===== src/rtl/wr_ingress_ctrl.sv =====
// Write-side ingress for an async FIFO: a 2-entry holding buffer that feeds the write port,
// plus an occupancy/almost-full estimate compiled in only when WR_INGRESS_LEVEL_EN is defined.
module wr_ingress_ctrl #(
  parameter int DATA_WIDTH   = 8,
  parameter int ADDR_WIDTH   = 4,
  parameter int AFULL_THRESH = 12
) (
  input  logic                  w_clk,
  input  logic                  w_rst,
  input  logic                  s_valid,
  input  logic [DATA_WIDTH-1:0] s_data,
  output logic                  s_ready,
  input  logic                  w_full,
  input  logic [ADDR_WIDTH:0]   w_ptr,
  input  logic [ADDR_WIDTH:0]   r_ptr,
  output logic                  w_en,
  output logic [DATA_WIDTH-1:0] w_data,
  output logic [ADDR_WIDTH:0]   w_level,
  output logic                  w_afull
);

  typedef enum logic [1:0] {
    ST_EMPTY = 2'b00,
    ST_ONE   = 2'b01,
    ST_TWO   = 2'b10
  } state_e;

  state_e                state_q;
  logic [DATA_WIDTH-1:0] head_q;
  logic [DATA_WIDTH-1:0] tail_q;
  logic                  push_s;
  logic                  pop_s;

  // Ready is a pure decode of the registered occupancy, so it carries no path from s_valid.
  assign s_ready = !w_rst && ((state_q == ST_EMPTY) || (state_q == ST_ONE));
  assign pop_s   = ((state_q == ST_ONE) || (state_q == ST_TWO)) && !w_full;
  assign push_s  = s_valid && s_ready;
  assign w_en    = pop_s;
  assign w_data  = head_q;

  // Holding-buffer FSM; head_q is always the oldest word, tail_q only valid in ST_TWO.
  always_ff @(posedge w_clk or posedge w_rst) begin
    if (w_rst) begin
      state_q <= ST_EMPTY;
      head_q  <= '0;
      tail_q  <= '0;
    end else begin
      case (state_q)
        ST_EMPTY: begin
          if (push_s) begin
            head_q  <= s_data;
            state_q <= ST_ONE;
          end else begin
            state_q <= ST_EMPTY;
          end
        end
        ST_ONE: begin
          if (push_s && pop_s) begin
            head_q  <= s_data;
            state_q <= ST_ONE;
          end else if (push_s) begin
            tail_q  <= s_data;
            state_q <= ST_TWO;
          end else if (pop_s) begin
            state_q <= ST_EMPTY;
          end else begin
            state_q <= ST_ONE;
          end
        end
        ST_TWO: begin
          if (pop_s) begin
            head_q  <= tail_q;
            state_q <= ST_ONE;
          end else begin
            state_q <= ST_TWO;
          end
        end
        default: begin
          state_q <= ST_EMPTY;
        end
      endcase
    end
  end

`ifdef WR_INGRESS_LEVEL_EN
  localparam int PW = ADDR_WIDTH + 1;
  localparam logic [PW:0] AFULL_LVL = (PW + 1)'(AFULL_THRESH);

  function automatic logic [PW-1:0] gray2bin(input logic [PW-1:0] g);
    logic [PW-1:0] b;
    b[PW-1] = g[PW-1];
    for (int i = PW - 2; i >= 0; i--) begin
      b[i] = b[i+1] ^ g[i];
    end
    return b;
  endfunction

  logic [PW-1:0] level_d;
  logic [PW-1:0] level_q;
  logic          afull_d;
  logic          afull_q;

  // Modulo-2^PW subtraction absorbs pointer wrap; the extra pointer bit keeps full distinct from empty.
  always_comb begin
    level_d = gray2bin(w_ptr) - gray2bin(r_ptr);
    afull_d = ({1'b0, level_d} >= AFULL_LVL);
  end

  // Level and almost-full are registered together so they always describe the same sample.
  always_ff @(posedge w_clk or posedge w_rst) begin
    if (w_rst) begin
      level_q <= '0;
      afull_q <= 1'b0;
    end else begin
      level_q <= level_d;
      afull_q <= afull_d;
    end
  end

  assign w_level = level_q;
  assign w_afull = afull_q;
`else
  logic unused_ptr_s;
  assign unused_ptr_s = ^{w_ptr, r_ptr};
  assign w_level      = '0;
  assign w_afull      = 1'b0;
`endif

endmodule


===== config.mk =====
export PLATFORM = ihp-sg13g2
export DESIGN_NAME = wr_ingress_ctrl
export DESIGN_NICKNAME = d
export VERILOG_FILES = /design/src/rtl/wr_ingress_ctrl.sv
export SDC_FILE = /design/constraint.sdc
export NUM_CORES = 1
export LEC_CHECK = 0
export BUFFER_PORTS_ARGS = -buffer_cell sg13g2_buf_2
export CAP_MARGIN = 20
export CORE_AREA = 20 20 83 86
export DETAILED_ROUTE_END_ITERATION = 8
export DIE_AREA = 0 0 103 106
export PLACE_DENSITY_LB_ADDON = 0.15
export SYNTH_ARGS = -nofsm -noshare
export SYNTH_HDL_FRONTEND = slang
export SYNTH_SLANG_ARGS = --single-unit

===== constraint.sdc =====
create_clock -name w_clk -period 1.3 [get_ports w_clk]
set_input_delay 0.26 -clock w_clk [delete_from_list [all_inputs] [get_ports w_clk]]
set_output_delay 0.26 -clock w_clk [all_outputs]
set_load 0.1 [all_outputs]

==> summary.txt, run 1 <==
Layout
  – Most frequent cells in the layout: buf_2, dfrbpq_1, mux2_1
  – Multi-input logic area: ~610 um2
  – Post-route cell area: 1830 um2
  – Ant diodes: 0
  – Seq. cell area: 882 um2
  – Commonest non-fill, non-tap cell in the layout: buf_2
  – Layout cell share with drive strength beyond 1: 40.4%
  – Synthesis-to-layout area growth: 14.4%
  – Fill count: approximately 220
  – Layout Nets: between 100 and 150
  – Final Core Density: around half

Floorplan
  – Core area: 3770 um2
  – Tap cells: 0
  – Standard-cell rows: 16
  – Horiz. Die Dim: roughly 100 um
  – IO Count: 38
  – Die Y: roughly 110 um
  – Die Area: ~11000 um2
  – Starting Density: a little over two fifths

STA
  – Final setup margin: around 0.18 ns
  – Relative slew slack: ~90%
  – Pins over their fanout limit: 0
  – Endpoints failing setup: 0
  – Final Cycle Share: between 80% and 90%
  – Worst slew pin tran: 0.248 ns
  – RSZ-0062 raised after global routing: no
  – Clock skew: slightly below 0.003 ns
  – Highest clock rate: approximately 0.9 GHz
  – Pins over their slew limit: 0
  – Post-Route Setup TNS: 0 ns
  – Final min period: 1.12 ns
  – Hold Vio Cnt, Final: 0

Placement
  – Placer Congestion: about 0.54
  – Dpl ws: a little under 0.2 ns
  – Dpl cell area: 1770 um2
  – # port buffers: 21
  – Hpwl dp: between 1500 and 2000 um

Clocking
  – Hold buffer count at cts: 0
  – Clock sink total: 18
  – CTS tree: done
  – CTS Buffer Depth: 2
  – Clock root cell: buf_2
  – Post-cts resize count: 0
  – Worst-Skew Late Latency: around 0.19 ns
  – H-tree depth: 2
  – Post-CTS setup buffers: 0
  – CTS Buf Count: 5
  – Clock-pin slew on the worst setup and hold paths: about 0.06 ns

Logic synthesis
  – Sequential share of the synthesized area: roughly 55%
  – Synth top area cells: dfrbpq_1, mux2_1, mux2_2, buf_1, a21oi_1
  – #FFs+latches synth: 18
  – Yosys warns: 1
  – Distinct cells, synth: 19
  – Synth Instances: between 70 and 80
  – Syn avg cell area: between 20 and 25 um2
  – Post-Syn Area: between 1500 and 2000 um2
  – Leading area contributor after synthesis: dfrbpq_1
  – Yosys top cell area share: roughly 55%

Power and ir drop
  – Leak: around 0.13 uW
  – Worst VDD drop: about 3.8 mV
  – PD cells: ~970 nW/um2

Setup path
  – Critical path data arrival time: roughly 0.86 ns
  – WP data required: 1.04 ns
  – Setup crit end kind: primary output
  – Crit-path leading delay family: buffers and inverters
  – Slowest cell on crit path: dfrbpq_1
  – Worst setup SP type: flop
  – Crit-path cells: inv_1 > nand2_1 > a21oi_1 > buf_2
  – Critical path fanouts, max: 5
  – Slowest cell delay on critical path: approximately 0.23 ns
  – Crit path buffers/inverters: 2
  – Setup CP Type: flop to primary output

Global route
  – GRT Resource Usage Total: under 10%
  – Initial antenna violation count: 0
  – Largest net degree at the start of global routing: 9
  – First-pass GRT wire length: roughly 4000 um
  – Congestion Overflow GR: 0
  – Vias in the first global route: 622

Routing
  – Metal4 Wirelength: 13 um
  – Final WL: 2560 um
  – Starting DRT DRC Count: 24
  – DRC viols: 0
  – WL Metal2: 1260 um
  – Metal3 Routed Length: ~1300 um
  – DR WL/cell: around 26 um
  – Antenna viol nets, final: 0
  – Detailed-route vias per instance: about 5.4
  – Via count: ~530
  – Drt pass-1 iters: 4

Flow run
  – Max-cap check violation count: 0

Hold path
  – Min-delay worst type: input port to flop

Status
  – Status: complete, no violations
registers in the layout (all words and copies together), names as in the netlist:
register,flops
state_q,2
tail_q,8
w_data,8
metrics by stage:
step / total power [uW] / cells / hold slack, ns
6_report: 1770 / 99 / 0.266
5_1_grt: 1840 / 99 / 0.235
4_1_cts: 1790 / 99 / 0.257
3_5_place_dp: 1580 / 92 / 0.310
3_3_place_gp: 1580 / 92 / 0.308
2_1_floorplan: 1480 / 76 / 0.299
report_power, final:
group	total, uW	internal, uW	switching [uW]
Clock	202	81.0	121
Sequential	1020	970	53.5
Combinational	543	165	378
synthesized netlist by cell type:
cell	count
nand2_1	1
nor3_1	1
nor2_1	2
buf_8	1
or2_1	1
nor2b_2	2
a22oi_1	1
buf_2	1
buf_4	1
inv_1	3
nand2b_1	2
dfrbpq_1	18
tielo	1
mux2_1	16
o21ai_1	2
a21oi_1	3
buf_1	6
mux2_2	8
and4_1	1
final cells by class:
type,count,share of cell area (%)
clock buffer,5,2.48
clock inverter,2,0.595
inverter,3,0.892
multi-input combinational,40,33.2
sequential,18,48.2
tie,6,2.38
timing repair buffer,25,12.3
logic make-up after synthesis:
family | after synthesis | share of synthesized area (%)
mux | 24 | 28.1
buf+inv | 12 | 6.69
flops | 18 | 55.1
compound gates | 6 | 3.51
other cells | 1 | 0.454
simple gates | 10 | 6.12
final timing paths:
check | startpoint | end | slack [ns] | cells past startpoint
setup / recovery | state_q[0] | w_en | 0.18 | 4
max in group asynchronous | w_rst | w_data[2] | 0.59 | 3
hold / removal | s_data[4] | tail_q[4] | 0.27 | 2
min in group asynchronous | w_rst | state_q[0] | 0.47 | 2
setup reg to reg | state_q[1] | w_data[1] | 0.19 | 5
hold reg to reg | w_data[5] | w_data[5] | 0.32 | 1
per-layer routing:
metal,vias up,GRT usage [%],part of all wire [%]
Metal5,-,0,0
Metal1,302,-,-
Metal4,0,0,0.51
Metal3,2,6.55,50
Metal2,230,8.60,49
Note: power is estimated with default switching activity, not from simulation.
==> run 2, diff against run 1 <==
Settings changed: BUFFER_PORTS_ARGS -buffer_cell sg13g2_buf_2 to default, DONT_BUFFER_PORTS from default to 1.
==> summary.txt, run 2 (synthesis gave the netlist of run 1 again) <==
Hold path
  – Min-delay worst type: input port to flop

Global route
  – Initial antenna violation count: 0 (unchanged)
  – Largest net degree at the start of global routing: 9 (unchanged)
  – GRT Resource Usage Total: 3.44% (-0.28 points)
  – First-pass GRT wire length: 3790 um (-6.4%)
  – Congestion Overflow GR: 0 (unchanged)
  – Vias in the first global route: 559 (-10%)

Placement
  – Dpl ws: 0.270 ns (+0.0752 ns)
  – Hpwl dp: 1910 um (-3.9%)
  – Placer Congestion: 0.531 (-1.4%)
  – # port buffers: 0 (-100%)

Layout
  – Most frequent cells in the layout: dfrbpq_1, mux2_1, buf_2
  – Layout Nets: 106 (-12%)
  – Layout cell share with drive strength beyond 1: 28.6% (-12 points)
  – Synthesis-to-layout area growth: 5.78%
  – Commonest non-fill, non-tap cell in the layout: dfrbpq_1
  – Ant diodes: 0 (unchanged)

Routing
  – Final WL: 2520 um (-1.6%)
  – Detailed-route vias per instance: 5.92 (+9.7%)
  – Drt pass-1 iters: 3 (-1)
  – Antenna viol nets, final: 0 (unchanged)
  – DR WL/cell: 30.0 um (+16%)
  – Starting DRT DRC Count: 5 (-79%)
  – DRC viols: 0 (unchanged)
  – Via count: 497 (-6.9%)

Clocking
  – Clock root cell: buf_2
  – CTS Buf Count: 5 (unchanged)
  – H-tree depth: 2 (unchanged)
  – CTS tree: done
  – Hold buffer count at cts: 0 (unchanged)
  – CTS Buffer Depth: 2 (unchanged)
  – Clock-pin slew on the worst setup and hold paths: 0.06 ns (about the same)
  – Post-CTS setup buffers: 0 (unchanged)
  – Worst-Skew Late Latency: 0.18 ns (about the same)
  – Clock sink total: 18 (unchanged)
  – Post-cts resize count: 0 (unchanged)

Flow run
  – Max-cap check violation count: 0 (unchanged)

Setup path
  – WP data required: 1.04 ns (about the same)
  – Reg2reg end: w_data[7]
  – Critical path data arrival time: 0.86 ns (about the same)
  – Critical path fanouts, max: 5 (unchanged)
  – Setup crit end kind: primary output
  – Setup CP Type: flop to primary output
  – Capturing element of the worst setup path: w_en
  – Worst setup path start: state_q[0]
  – Reg-to-Reg Start: state_q[1]
  – Flop2flop setup slack: 0.27 ns (+0.08 ns)
  – Cells on worst reg2reg path: 5 (unchanged)
  – Worst setup SP type: flop

Floorplan
  – Starting Density: 42.4% (unchanged)
  – Die Area: 10900 um2 (unchanged)
  – Standard-cell rows: 16 (unchanged)
  – IO Count: 38 (unchanged)
  – Horiz. Die Dim: 103 um (unchanged)
  – Tap cells: 0 (unchanged)
  – Core area: 3770 um2 (unchanged)
  – Die Y: 106 um (unchanged)

STA
  – Post-Route Setup TNS: 0 ns (unchanged)
  – Final Cycle Share: 86.0% (+0.17 points)
  – Final setup margin: 0.182 ns (-0.00215 ns)
  – Final min period: 1.12 ns (+0.00215 ns)
  – Highest clock rate: 0.895 GHz (-0.19%)
  – Min Hold Slack: 0.200 ns (-0.0655 ns)
  – Hold Vio Cnt, Final: 0 (unchanged)
  – Pins over their slew limit: 0 (unchanged)
  – RSZ-0062 raised after global routing: no
  – Endpoints failing setup: 0 (unchanged)
  – Relative slew slack: 82.4% (-7.7 points)
  – Clock skew: 0.00616 ns (+0.00318 ns)
  – Worst slew pin tran: 0.442 ns (+0.194 ns)
  – Pins over their fanout limit: 0 (unchanged)

Status
  – Status: complete, no violations

Power and ir drop
  – Pwr Total: 1730 uW (-2.4%)
  – Leak: 0.138 uW (+5.1%)
  – PD cells: 1020 nW/um2 (+5.6%)
  – Worst VDD drop: 2.87 mV (-24%)
## run 2: layout make-up
cell class,instances,area [um2]
Fill cell,227,2080
Sequential cell,18,882
Multi-Input combinational cell,40,608
Timing Repair Buffer,10,87.1
Clock buffer,5,45.4
Tie cell,6,43.5
Inverter,3,16.3
Clock inverter,2,10.9
## run 2: worst min path at each step
stage          slack, ns       from  cells past startpoint         to
5_1_grt             0.18  s_data[6]                      1  tail_q[6]
2_1_floorplan       0.30  tail_q[0]                      1  tail_q[0]
6_report            0.20  s_data[0]                      1  tail_q[0]
4_1_cts             0.19  s_data[0]                      1  tail_q[0]
3_5_place_dp        0.31  tail_q[6]                      1  tail_q[6]
3_3_place_gp        0.31  w_data[3]                      1  w_data[3]
## run 2: layer usage
metal | share of wire, % | wire length [um] | vias up | track usage, %
Metal1 | - | - | 270 | -
Metal2 | 49 | 1240 | 227 | 8.23
Metal3 | 51 | 1280 | 0 | 5.86
Metal4 | 0 | 0 | 0 | 0
Metal5 | 0 | 0 | - | 0
## run 2: stage by stage
stage	cells	instance area, um2	utilization [%]
floorplan	76	1640	-
global placement	77	1640	43.4
detailed placement	77	1640	43.4
CTS	84	1690	44.9
global route	84	1690	44.9
finish	84	1690	44.9
## run 2: worst max-delay path, cell delays in order (launching register included)
cell and delay, ns:
dfrbpq_1 0.23, inv_1 0.07, nand2_1 0.08, a21oi_1 0.08
buf_2 0.22
## run 2: power by group
| part | switching (uW) | internal [uW] |
|---|---|---|
| sequential | 184 | 971 |
| clock | 113 | 80.9 |
| combinational | 240 | 138 |
| total | 537 | 1190 |
